$ cat src/rtl/uart_tx.sv
// ---------------------------------------------------------------------------
// uart_tx -- byte-wide UART transmitter, 8N1 framing, LSB first.
//
// A parallel producer raises `en` with a byte on `data`. When the transmitter
// is idle, the byte is latched and shifted out on `txd` as one start bit
// (low), eight data bits (LSB first) and one stop bit (high). Each bit is held
// for CLKS_PER_BIT clock cycles. `done` pulses for one cycle when the frame
// completes.
//
// Optional feature (compile-time macro UART_TX_PARITY_EN):
//   When defined, an even-parity bit (XOR of the eight data bits) is sent
//   between the last data bit and the stop bit. The frame is then
//   11*CLKS_PER_BIT cycles long. When undefined, no parity logic exists.
//
// Parameters:
//   CLK_FREQ      system clock frequency in Hz
//   BAUD          line rate in bits/s
//   CLKS_PER_BIT  clock cycles per serial bit (CLK_FREQ/BAUD, truncated)
//
// Ports:
//   clk   in   1  system clock, rising edge
//   rstn  in   1  synchronous reset, active high (1 = reset)
//   en    in   1  transmit request, sampled only while idle
//   data  in   8  byte to send, latched when the frame starts
//   done  out  1  one-cycle pulse marking the end of the stop bit
//   txd   out  1  serial line, idle high, driven straight from a flop
// ---------------------------------------------------------------------------
module uart_tx #(
    parameter int CLK_FREQ     = 50_000_000,
    parameter int BAUD         = 115200,
    parameter int CLKS_PER_BIT = CLK_FREQ / BAUD
) (
    input  logic       clk,
    input  logic       rstn,
    input  logic       en,
    input  logic [7:0] data,
    output logic       done,
    output logic       txd
);

    // A divider of 1 still needs a one-bit counter to keep the widths legal.
    localparam int CNT_W = (CLKS_PER_BIT > 1) ? $clog2(CLKS_PER_BIT) : 1;
    localparam logic [CNT_W-1:0] CNT_MAX = CNT_W'(CLKS_PER_BIT - 1);
    localparam logic [CNT_W-1:0] CNT_ONE = CNT_W'(1);

    typedef enum logic [2:0] {
        IDLE,
        START,
        DATA,
`ifdef UART_TX_PARITY_EN
        PARITY,
`endif
        STOP
    } state_e;

    state_e           state_q, state_d;
    logic [CNT_W-1:0] cnt_q, cnt_d;
    logic [2:0]       bitIdx_q, bitIdx_d;
    logic [7:0]       shift_q, shift_d;
    logic             txd_q, txd_d;
    logic             done_q, done_d;
    logic             lastTick;
`ifdef UART_TX_PARITY_EN
    logic             parity_q, parity_d;
`endif

    // The current bit period ends on the cycle the baud counter hits its top.
    assign lastTick = (cnt_q == CNT_MAX);

    // State register. Reset wins over everything, including a frame in flight,
    // so an abort drives the line high on the very next cycle.
    always_ff @(posedge clk) begin
        if (rstn) begin
            state_q  <= IDLE;
            cnt_q    <= '0;
            bitIdx_q <= '0;
            shift_q  <= '0;
            txd_q    <= 1'b1;
            done_q   <= 1'b0;
`ifdef UART_TX_PARITY_EN
            parity_q <= 1'b0;
`endif
        end else begin
            state_q  <= state_d;
            cnt_q    <= cnt_d;
            bitIdx_q <= bitIdx_d;
            shift_q  <= shift_d;
            txd_q    <= txd_d;
            done_q   <= done_d;
`ifdef UART_TX_PARITY_EN
            parity_q <= parity_d;
`endif
        end
    end

    // Next-state logic. The byte is captured only on the IDLE->START edge, so
    // later changes on `data` cannot disturb the frame. The shift register
    // moves one place right at each data-bit boundary, keeping the bit on the
    // line at shift_q[0].
    always_comb begin
        state_d  = state_q;
        cnt_d    = cnt_q;
        bitIdx_d = bitIdx_q;
        shift_d  = shift_q;
`ifdef UART_TX_PARITY_EN
        parity_d = parity_q;
`endif
        case (state_q)
            IDLE: begin
                cnt_d = '0;
                if (en) begin
                    state_d  = START;
                    bitIdx_d = '0;
                    shift_d  = data;
`ifdef UART_TX_PARITY_EN
                    parity_d = ^data;
`endif
                end
            end
            START: begin
                if (lastTick) begin
                    cnt_d   = '0;
                    state_d = DATA;
                end else begin
                    cnt_d = cnt_q + CNT_ONE;
                end
            end
            DATA: begin
                if (lastTick) begin
                    cnt_d = '0;
                    if (bitIdx_q == 3'd7) begin
`ifdef UART_TX_PARITY_EN
                        state_d = PARITY;
`else
                        state_d = STOP;
`endif
                    end else begin
                        bitIdx_d = bitIdx_q + 3'd1;
                        shift_d  = {1'b0, shift_q[7:1]};
                    end
                end else begin
                    cnt_d = cnt_q + CNT_ONE;
                end
            end
`ifdef UART_TX_PARITY_EN
            PARITY: begin
                if (lastTick) begin
                    cnt_d   = '0;
                    state_d = STOP;
                end else begin
                    cnt_d = cnt_q + CNT_ONE;
                end
            end
`endif
            STOP: begin
                if (lastTick) begin
                    cnt_d   = '0;
                    state_d = IDLE;
                end else begin
                    cnt_d = cnt_q + CNT_ONE;
                end
            end
            default: begin
                state_d = IDLE;
                cnt_d   = '0;
            end
        endcase
    end

    // Output logic. The line level is computed from the state being entered
    // and then registered, so txd changes exactly on the edge that starts a
    // bit and can never glitch. done is registered on the edge that ends the
    // stop bit, so it is high during the single idle cycle that separates
    // frames.
    always_comb begin
        txd_d  = 1'b1;
        done_d = (state_q == STOP) && lastTick;
        case (state_d)
            START:   txd_d = 1'b0;
            DATA:    txd_d = shift_d[0];
`ifdef UART_TX_PARITY_EN
            PARITY:  txd_d = parity_d;
`endif
            default: txd_d = 1'b1;
        endcase
    end

    assign txd  = txd_q;
    assign done = done_q;

endmodule

$ cat config.mk
export PLATFORM = asap7
export DESIGN_NAME = uart_tx
export DESIGN_NICKNAME = d
export VERILOG_FILES = /design/src/rtl/uart_tx.sv
export SDC_FILE = /design/constraint.sdc
export NUM_CORES = 1
export LEC_CHECK = 0
export BUFFER_PORTS_ARGS = -buffer_cell BUFx2_ASAP7_75t_R
export CAP_MARGIN = 40
export CORE_ASPECT_RATIO = 0.6
export CORE_MARGIN = 1
export CORE_UTILIZATION = 25
export CORNER = TC
export CTS_BUF_LIST = BUFx2_ASAP7_75t_R
export DETAILED_ROUTE_END_ITERATION = 12
export GPL_TIMING_DRIVEN = 0
export PLACE_DENSITY = 0.47
export SYNTH_ARGS = -nofsm -noshare
export SYNTH_HDL_FRONTEND = slang
export SYNTH_SLANG_ARGS = --single-unit
$ cat constraint.sdc
# times in ps, capacitances in fF
create_clock -name clk -period 340 [get_ports clk]
set_input_delay 0 -clock clk [delete_from_list [all_inputs] [get_ports clk]]
set_output_delay 0 -clock clk [all_outputs]
set_load 2 [all_outputs]
# Yosys cells after proc, flatten, opt, wreduce, memory -nomap -nowiden
# Cells that the tools add are included.
# op_classes
eq_ne	10
bitwise_logic	1
mux	15
n_reduce_logical	6
add_sub_neg	2
# ops
op	count
$mux W3	8
$mux W8	3
$pmux W8 S2	1
$pmux W3 S4	1
$add A9 B1 Y9 const B	1
$eq A3 B2 Y1 const B	3
$eq A9 B9 Y1 const B	1
$eq A3 B1 Y1 const B	2
$ne A2 B2 Y1 const B	3
$pmux W3 S2	1
$reduce_or A3 Y1	2
$reduce_and A4 Y1	1
$add A3 B1 Y3 const B	1
$eq A3 B3 Y1 const B	1
$logic_not A3 Y1	1
$pmux W1 S2	1
$reduce_bool A2 Y1	1
$logic_and A1 B1 Y1	1
$not A1 Y1	1
# totals
reg_bits	25
input_bits	11
word_cells	41
output_inout_bits	2

# Logic depth before layout (Yosys ltp)
# Gate-level depths: netlist (run 1).
# logic_depth
depth_word	6
mapped_depth	7
ltp_nobuf	5

# Least setup slack after synthesis (run 1)
# OpenSTA, ideal clock, no wires.
# synth_path
path_kind	register to register
start	reg cnt_q[0]
end	reg bitIdx_q[1]
path_slack_ps	33.1
stages_incl_launch_ff	8
period_less_slack_ps	306.9
t_arrival_ps	285.8
setup_ps	21.1
path_cell_list	DFFHQNx1 > BUFx6f > OR2x2 > OR5x1 > OR5x1 > BUFx6f > OR5x1 > AOI21x1
# synth_via
elab_chain_len	3
# synth_rtl
item	line	rtl
from (decl)	57	logic [CNT_W-1:0] cnt_q, cnt_d;
from (signal assigned)	85	cnt_q <= cnt_d;
$eq A9 B9 Y1	68	assign lastTick = (cnt_q == CNT_MAX);
$ne A2 B2 Y1 (no line)	-	
$reduce_and A4 Y1 (no line)	-	
to (signal assigned)	86	bitIdx_q <= bitIdx_d;
to (decl)	58	logic [2:0] bitIdx_q, bitIdx_d;
# Every way passes these cells.
# A chain may end at the register's enable or synchronous reset.

# Final worst setup path (run 1)
# Ends and elaborated chain as after synthesis.

==> run summary, run 1 <==
classification of the worst setup path - flop to flop
top sig layer - M5
post-synthesis cell type count - 26
Starting DRT DRC Count - 26
sequential share of the synthesized area - 40.8%
final setup fails - 0
area added between synthesis and finish - 18.4%
Post-Synthesis Cells - 133
total overflow reported by the global router - 0
Syn Nets - 144
Resize count post-CTS - 0
post-route DRC violation count - 0
number of filler instances in the final layout - 318
fin crit share - 94.3%
Slew Viols, Final - 0
routed via count - 1188
share of final-layout standard cells stronger than drive strength 1 - 36.7%
port buffer count - 11
wire length of the first global-routing pass - 518 microns
highest clock rate - 3.12 GHz
DRT antenna net count - 0
average routed wire per standard cell - 1.48 microns
ordered cell list for the critical path - BUFx6f -> OR2x2 -> OR5x1 -> OR5x1 -> BUFx6f -> OR5x1 -> AOI21x1
Final Hold Violating Endpoints - 0
number of buffers on the longest clock path - 2
worst r2r path cells - 7
CTS buffer count - 3
outcome - finished clean
capturing element of the worst setup path - bitIdx_q[1]
RSZ-0062 raised after global routing - false
Final Skew - 4.21 ps
peak supply drop - 2850 uV
clock tree from TritonCTS - built
Post-Syn Area per Cell - 0.129 sq um
kind of path behind the tightest hold check - input pin to flop
Buffers & Inverters on Critical Path - 2
cell area after technology mapping - 17.2 sq um
Initial Utilization - 26.0%
wl on M2 - 151 microns
final instance count without filler cells - 204
routability-driven placement congestion ratio - 0.504
pin count of the biggest net entering global routing - 13
minimum setup slack among reg-to-reg paths - 19 ps
total stage count of the critical path - 7
Slowest Stage Delay on Critical Path - 59 ps
insertion delay of the later-clocked pin in the worst-skew pair - 49 ps
Slew Limit Headroom - 68.4%
endpoint type of the worst setup path - flop
# Max-Cap Violations - 0
count of clock tree sinks - 24
clock transition at the registers of the reported paths - 40 ps
count of state elements after synthesis - 24
WL M4 - 18 microns
I/O pin cnt - 13
via count of the first global-routing pass - 1155
kind of cell adding the most delay to the critical path - simple AND/OR/NAND/NOR gates
critical path arrival - 360 ps
mean number of vias per cell - 5.82
Routed WL - 302 microns
number of cells on the worst hold path - 5
critical path launch point - cnt_q[0]
setup_tns - 0 ps
Antenna Cells - 0
kind of start point of the critical path - flop
Max stage delay cell, worst path - DFFHQNx1_ASAP7_75t_R
required time worst endpoint - 379 ps
area of the die - 107 sq um
Net count, final - 171
total global routing track utilization - 3.79%
Die Wd - 12.7 microns
chip height - 8.42 microns
post-CTS repair timing setup buffer count - 0
dpl cells - 190
htree depth - 1
placeable core region - 66.1 sq um
transition time at the pin with the least slew margin - 101 ps
site row count - 23
amount of wire on M3 after detailed routing - 120 microns
Leak Pwr - 17.3 nW
reg2reg start - cnt_q[0]
Pwr Density - 7000 nW/um^2
minimum period implied by the final worst setup slack - 321 ps
number of detailed-routing iterations run before antenna repair - 3
dominant cell type by count on the critical path - OR5x1_ASAP7_75t_R
critical register-to-register path endpoint - bitIdx_q[1]
HPWL reported at the end of detailed placement - 223 microns
YS warnings - 1
Max Fanout on Critical Path - 9
root buffer selected by CTS - BUFx2_ASAP7_75t_R
## metrics by stage
stage,util (%),instance area [sq um],setup WS [ps],hold slack [ps],total power [mW]
floorplan,-,17.2,33.1,23.2,0.106
global placement,29.2,19.3,21.8,29.4,0.110
detailed placement,29.2,19.3,20.2,30.1,0.110
CTS,30.8,20.3,19.6,3.45,0.143
global route,30.8,20.3,11.5,3.89,0.146
finish,30.8,20.3,19.5,3.48,0.142
## flip-flops by register name (all words and copies together), names as in the netlist
signal,count
cnt_q,9
shift_q,8
state_q,2
bitIdx_q,3
txd,1
done,1
## cell usage in the layout (no fill, tap or decap), drive strengths merged, types with 2 or more instances in the layout
master / instances
OR3: 6
AND5: 2
BUF: 29
OR5: 4
OA21: 11
OR4: 2
AOI21: 2
AND2: 7
INV: 15
NOR2: 12
NAND2: 14
AND3: 9
OR2: 4
AND4: 2
OAI21: 7
DFFHQN: 24
## layer usage
metal,global-route usage (%),up-vias
M7,0,-
M6,0,0
M5,1.47,0
M4,1.29,8
M3,6.18,45
M2,9.64,631
M1,-,504
## worst min-delay path: stages
cell,delay (ps)
BUFx2_ASAP7_75t_R,15
BUFx2_ASAP7_75t_R,17
NAND2x1_ASAP7_75t_R,12
OAI21x1_ASAP7_75t_R,8
OA21x2_ASAP7_75t_R,22
## cells in the mapped netlist
library cell / number / area, sq um
AND2x2_ASAP7_75t_R: 7 / 0.612
AND3x1_ASAP7_75t_R: 9 / 0.787
AND4x1_ASAP7_75t_R: 2 / 0.204
AND5x1_ASAP7_75t_R: 2 / 0.233
AO21x1_ASAP7_75t_R: 1 / 0.0875
AO31x2_ASAP7_75t_R: 1 / 0.233
AOI211x1_ASAP7_75t_R: 1 / 0.175
AOI21x1_ASAP7_75t_R: 2 / 0.233
BUFx2_ASAP7_75t_R: 2 / 0.146
BUFx6f_ASAP7_75t_R: 2 / 0.292
DFFHQNx1_ASAP7_75t_R: 24 / 7.00
INVx1_ASAP7_75t_R: 15 / 0.656
NAND2x1_ASAP7_75t_R: 14 / 1.22
NOR2x1_ASAP7_75t_R: 12 / 1.05
OA211x2_ASAP7_75t_R: 1 / 0.117
OA21x2_ASAP7_75t_R: 11 / 1.12
OA22x2_ASAP7_75t_R: 1 / 0.146
OA33x2_ASAP7_75t_R: 1 / 0.146
OAI21x1_ASAP7_75t_R: 7 / 0.816
OR2x2_ASAP7_75t_R: 4 / 0.350
OR3x1_ASAP7_75t_R: 6 / 0.525
OR4x1_ASAP7_75t_R: 1 / 0.102
OR4x2_ASAP7_75t_R: 1 / 0.117
OR5x1_ASAP7_75t_R: 4 / 0.467
XNOR2x2_ASAP7_75t_R: 1 / 0.160
XOR2x2_ASAP7_75t_R: 1 / 0.160
## worst min-delay path by stage
stage | start | endpoint | slack (ps)
after global routing | data[6] | shift_q[6] | 4
after floorplan | data[7] | shift_q[7] | 23
after CTS | data[2] | shift_q[2] | 3
final | data[2] | shift_q[2] | 3
after detailed placement | rstn | bitIdx_q[1] | 30
after global placement | rstn | bitIdx_q[1] | 29
## layout make-up
type / count / area (sq um) / area share (%)
multi-input combinational: 90 / 9.07 / 44.6
sequential: 24 / 7.00 / 34.4
timing repair buffer: 22 / 1.60 / 7.89
tap: 46 / 1.34 / 6.60
inverter: 15 / 0.656 / 3.23
buffer: 4 / 0.437 / 2.15
clock buffer: 3 / 0.219 / 1.08
## where the power goes
part           switching, mW  internal, mW
Combinational        0.00998        0.0101
Clock                 0.0245       0.00928
Sequential           0.00225        0.0861
Total                 0.0367         0.105
## timing repair
item | in CTS | in global routing
endpoints found under the setup margin | 0 | 0
hold buffers | 11 | 0
hold endpoints to repair | 12 | 0
## logic make-up (layout without fill, tap and decap cells)
group	after synthesis	count (layout)	synth area share, %
simple gates	62	62	33.1
xor+xnor	2	2	1.87
flops	24	24	40.8
buf+inv	19	44	6.37
compound gates	26	26	17.9
No activity file was read; power rests on OpenSTA's default activity.
==> run 2: changes to the inputs <==
--- a/config.mk
+++ b/config.mk
@@ -9,12 +9,13 @@
 export CAP_MARGIN = 40
 export CORE_ASPECT_RATIO = 0.6
 export CORE_MARGIN = 1
-export CORE_UTILIZATION = 25
+export CORE_UTILIZATION = 30
 export CORNER = TC
 export CTS_BUF_LIST = BUFx2_ASAP7_75t_R
 export DETAILED_ROUTE_END_ITERATION = 12
 export GPL_TIMING_DRIVEN = 0
-export PLACE_DENSITY = 0.47
+export PLACE_DENSITY = 0.53
+export SKIP_CTS_REPAIR_TIMING = 1
 export SYNTH_ARGS = -nofsm -noshare
 export SYNTH_HDL_FRONTEND = slang
 export SYNTH_SLANG_ARGS = --single-unit
==> run summary, run 2 (same netlist as run 1, synthesis figures left out) <==
mean number of vias per cell - 5.78
outcome - finished clean
area added between synthesis and finish - 18.1%
routed via count - 1162
port buffer count - 11
DRT antenna net count - 0
share of final-layout standard cells stronger than drive strength 1 - 37.1%
count of clock tree sinks - 24
pin count of the biggest net entering global routing - 14
Antenna Cells - 0
setup_tns - 0 ps
chip height - 7.86 microns
worst hold slack - 3.07 ps
most frequent standard cell in the layout excluding fill and tap cells - BUFx2_ASAP7_75t_R
number of detailed-routing iterations run before antenna repair - 3
fin crit share - 94.1%
Max Fanout on Critical Path - 9
placeable core region - 55.1 sq um
wire length of the first global-routing pass - 481 microns
Net count, final - 171
average routed wire per standard cell - 1.40 microns
Slew Viols, Final - 0
DP Area - 19.2 sq um
# Max-Cap Violations - 0
routability-driven placement congestion ratio - 0.499
number of buffers on the longest clock path - 2
htree depth - 1
Slew Limit Headroom - 70.7%
site row count - 21
clock tree from TritonCTS - built
Routed WL - 282 microns
RSZ-0062 raised after global routing - false
transition time at the pin with the least slew margin - 93.6 ps
Initial Utilization - 31.1%
critical path arrival - 360 ps
minimum period implied by the final worst setup slack - 320 ps
kind of start point of the critical path - flop
highest clock rate - 3.12 GHz
via count of the first global-routing pass - 1083
insertion delay of the later-clocked pin in the worst-skew pair - 50 ps
Leak Pwr - 17.3 nW
Pwr Density - 7100 nW/um^2
number of filler instances in the final layout - 273
biggest registers after layout - cnt_q x9, shift_q x8, bitIdx_q x3
Starting DRT DRC Count - 26
CTS buffer count - 3
endpoint type of the worst setup path - flop
Final Hold Violating Endpoints - 0
total global routing track utilization - 4.07%
register with the most flip-flops - cnt_q
flip-flop count of the largest register, all copies and words added - 9
total overflow reported by the global router - 0
I/O pin cnt - 13
Die Wd - 11.8 microns
leading cell types in the layout, fill and taps excluded - 27 x BUFx2_ASAP7_75t_R, 24 x DFFHQNx1_ASAP7_75t_R, 15 x INVx1_ASAP7_75t_R
HPWL reported at the end of detailed placement - 211 microns
clock transition at the registers of the reported paths - 42 ps
final core utilization - 36.8%
required time worst endpoint - 380 ps
post-route DRC violation count - 0
peak supply drop - 2130 uV
post-route cell area - 20.3 sq um
final setup fails - 0
classification of the worst setup path - flop to flop
root buffer selected by CTS - BUFx2_ASAP7_75t_R
Final Skew - 4.48 ps
kind of path behind the tightest hold check - input pin to flop
area of the die - 92.4 sq um
==> run 2: area by class of cell <==
type / count / area (sq um) / share of cell area (%)
sequential: 24 / 7.00 / 34.5
inverter: 15 / 0.656 / 3.24
multi-input combinational: 90 / 9.07 / 44.7
buffer: 4 / 0.437 / 2.16
clock buffer: 3 / 0.219 / 1.08
tap: 42 / 1.22 / 6.04
timing repair buffer: 22 / 1.60 / 7.91
clock inverter: 1 / 0.0583 / 0.288
==> run 2: final timing paths <==
| check | start | endpoint | slack (ps) | cells past startpoint |
|---|---|---|---|---|
| worst max register to register | cnt_q[0] | bitIdx_q[1] | 20 | 7 |
| worst min-delay path | data[6] | shift_q[6] | 3 | 5 |
| worst min register to register | bitIdx_q[1] | bitIdx_q[1] | 69 | 2 |
| worst max-delay path | cnt_q[0] | bitIdx_q[1] | 20 | 7 |
==> run 2: worst max-delay path, cell delays in order, from the launching register on <==
cell and delay, ps:
DFFHQNx1_ASAP7_75t_R 60, BUFx6f_ASAP7_75t_R 24, OR2x2_ASAP7_75t_R 23, OR5x1_ASAP7_75t_R 57
OR5x1_ASAP7_75t_R 53, BUFx6f_ASAP7_75t_R 26, OR5x1_ASAP7_75t_R 50, AOI21x1_ASAP7_75t_R 14
==> run 2: layer usage <==
metal | global-route usage, % | up-vias | wire [microns]
M7 | 0 | - | 0
M6 | 0 | 0 | 0
M5 | 1.63 | 0 | 9
M4 | 1.58 | 6 | 20
M3 | 6.63 | 42 | 109
M2 | 10.3 | 609 | 142
M1 | - | 505 | -
==> run 2: power by group <==
group / switching (mW) / internal [mW] / total [mW]
sequential: 0.00225 / 0.0861 / 0.0883
combinational: 0.00971 / 0.0101 / 0.0198
clock: 0.0257 / 0.00999 / 0.0357
total: 0.0377 / 0.106 / 0.144
==> run 2: through the flow <==
stage / instances / power (mW) / worst slack (ps)
floorplan: 133 / 0.106 / 33.1
global placement: 186 / 0.110 / 23.0
detailed placement: 186 / 0.110 / 21.9
CTS: 190 / 0.143 / 19.6
global route: 201 / 0.149 / 12.7
finish: 201 / 0.144 / 19.9
==> run 3: changes to the inputs <==
--- a/config.mk
+++ b/config.mk
@@ -15,6 +15,7 @@
 export DETAILED_ROUTE_END_ITERATION = 12
 export GPL_TIMING_DRIVEN = 0
 export PLACE_DENSITY = 0.53
+export REMOVE_ABC_BUFFERS = 1
 export SKIP_CTS_REPAIR_TIMING = 1
 export SYNTH_ARGS = -nofsm -noshare
 export SYNTH_HDL_FRONTEND = slang
==> run summary, run 3 (same netlist as run 1, synthesis figures left out) <==
WL M4 - 17 microns
number of detailed-routing iterations run before antenna repair - 3
outcome - finished clean
share of final-layout standard cells stronger than drive strength 1 - 38.0%
CTS buffer count - 3
wl on M2 - 134 microns
Slew Limit Headroom - 59.3%
routability-driven placement congestion ratio - 0.508
RSZ-0062 raised after global routing - false
average routed wire per standard cell - 1.42 microns
fin crit share - 96.2%
kind of path behind the tightest hold check - input pin to flop
minimum period implied by the final worst setup slack - 327 ps
clock transition at the registers of the reported paths - 42 ps
endpoint type of the worst setup path - flop
Routed WL - 283 microns
most frequent standard cell in the layout excluding fill and tap cells - BUFx2_ASAP7_75t_R
kind of start point of the critical path - flop
Leak Pwr - 16.9 nW
htree depth - 1
Pwr Density - 7140 nW/um^2
Final Worst Setup Slack - 12.8 ps
clock tree from TritonCTS - built
Final Hold Violating Endpoints - 0
M3 track utilization from global routing - 6.98%
insertion delay of the later-clocked pin in the worst-skew pair - 50 ps
port buffer count - 12
biggest registers after layout - cnt_q x9, shift_q x8, bitIdx_q x3
HPWL reported at the end of detailed placement - 208 microns
root buffer selected by CTS - BUFx2_ASAP7_75t_R
required time worst endpoint - 377 ps
total global routing track utilization - 4.00%
Max Fanout on Critical Path - 9
I/O pin cnt - 13
Starting DRT DRC Count - 10
total overflow reported by the global router - 0
Slew Viols, Final - 0
Antenna Cells - 0
routed via count - 1156
leading cell types in the layout, fill and taps excluded - 26 x BUFx2_ASAP7_75t_R, 23 x DFFHQNx1_ASAP7_75t_R, 15 x INVx1_ASAP7_75t_R
worst hold slack - 3.28 ps
mean number of vias per cell - 5.78
site row count - 21
GR M2 Demand/Resource - 9.56%
Final Skew - 4.58 ps
M4 demand-to-capacity share in global routing - 1.58%
via count of the first global-routing pass - 1050
pin count of the biggest net entering global routing - 14
global routing's busiest layer - M2
final setup fails - 0
Die Wd - 11.8 microns
post-route DRC violation count - 0
highest clock rate - 3.06 GHz
chip height - 7.86 microns
critical path arrival - 364 ps
area added between synthesis and finish - 17.2%
peak supply drop - 2120 uV
number of buffers on the longest clock path - 2
placeable core region - 55.1 sq um
Net count, final - 170
worst setup slack after placement - -4.39 ps
classification of the worst setup path - flop to flop
count of clock tree sinks - 24
number of filler instances in the final layout - 271
DRT antenna net count - 0
transition time at the pin with the least slew margin - 130 ps
area of the die - 92.4 sq um
amount of wire on M3 after detailed routing - 119 microns
Final Total Pwr - 144 uW
register with the most flip-flops - cnt_q
flip-flop count of the largest register, all copies and words added - 9
Initial Utilization - 31.1%
wire length of the first global-routing pass - 475 microns
# Max-Cap Violations - 0
==> run 3: path summary, 6_finish.rpt <==
kind | startpoint | end | slack, ps | depth (start not counted)
worst min register to register | bitIdx_q[1] | bitIdx_q[1] | 68 | 2
worst min-delay path | data[3] | shift_q[3] | 3 | 5
worst max register to register | cnt_q[7] | bitIdx_q[1] | 13 | 5
worst max-delay path | cnt_q[7] | bitIdx_q[1] | 13 | 5
==> run 3: metal layers <==
layer	part of all wire, %	vias up
M1	-	503
M2	47	603
M3	42	37
M4	6.0	13
M5	4.2	0
M6	0	0
M7	0	-
==> run 3: cell type report <==
cell class              instances  area (sq um)  area share [%]
multi-input cells              90          9.08            45.2
repair buffers                 25          1.85            9.21
flip-flops and latches         24          7.01            34.9
well taps                      42          1.22            6.09
clock inverters                 1        0.0583           0.290
inverters                      15         0.656            3.26
clock buffers                   3         0.219            1.09
==> run 3: where the power goes <==
group,internal [mW],total [mW],switching [mW]
sequential,0.0861,0.0886,0.00242
combinational,0.00997,0.0196,0.00958
clock,0.00999,0.0355,0.0255
total,0.106,0.144,0.0375
==> run 3: per-stage QoR <==
stage / area, sq um / std cells / util [%] / TNS [ps]
after floorplan: 16.7 / 129 / - / 0
after global placement: 18.8 / 183 / 34.2 / -3.15
after detailed placement: 18.8 / 183 / 34.2 / -4.39
after CTS: 19.1 / 187 / 34.7 / -6.36
after global routing: 20.1 / 200 / 36.5 / 0
final: 20.1 / 200 / 36.5 / 0
==> run 3: worst max-delay path, cell delays in order (launching register included) <==
cell and delay, ps:
DFFHQNx1_ASAP7_75t_R 73, OR2x2_ASAP7_75t_R 30, OR5x1_ASAP7_75t_R 57, OR5x2_ASAP7_75t_R 82, OR5x1_ASAP7_75t_R 56, AOI21x1_ASAP7_75t_R 14
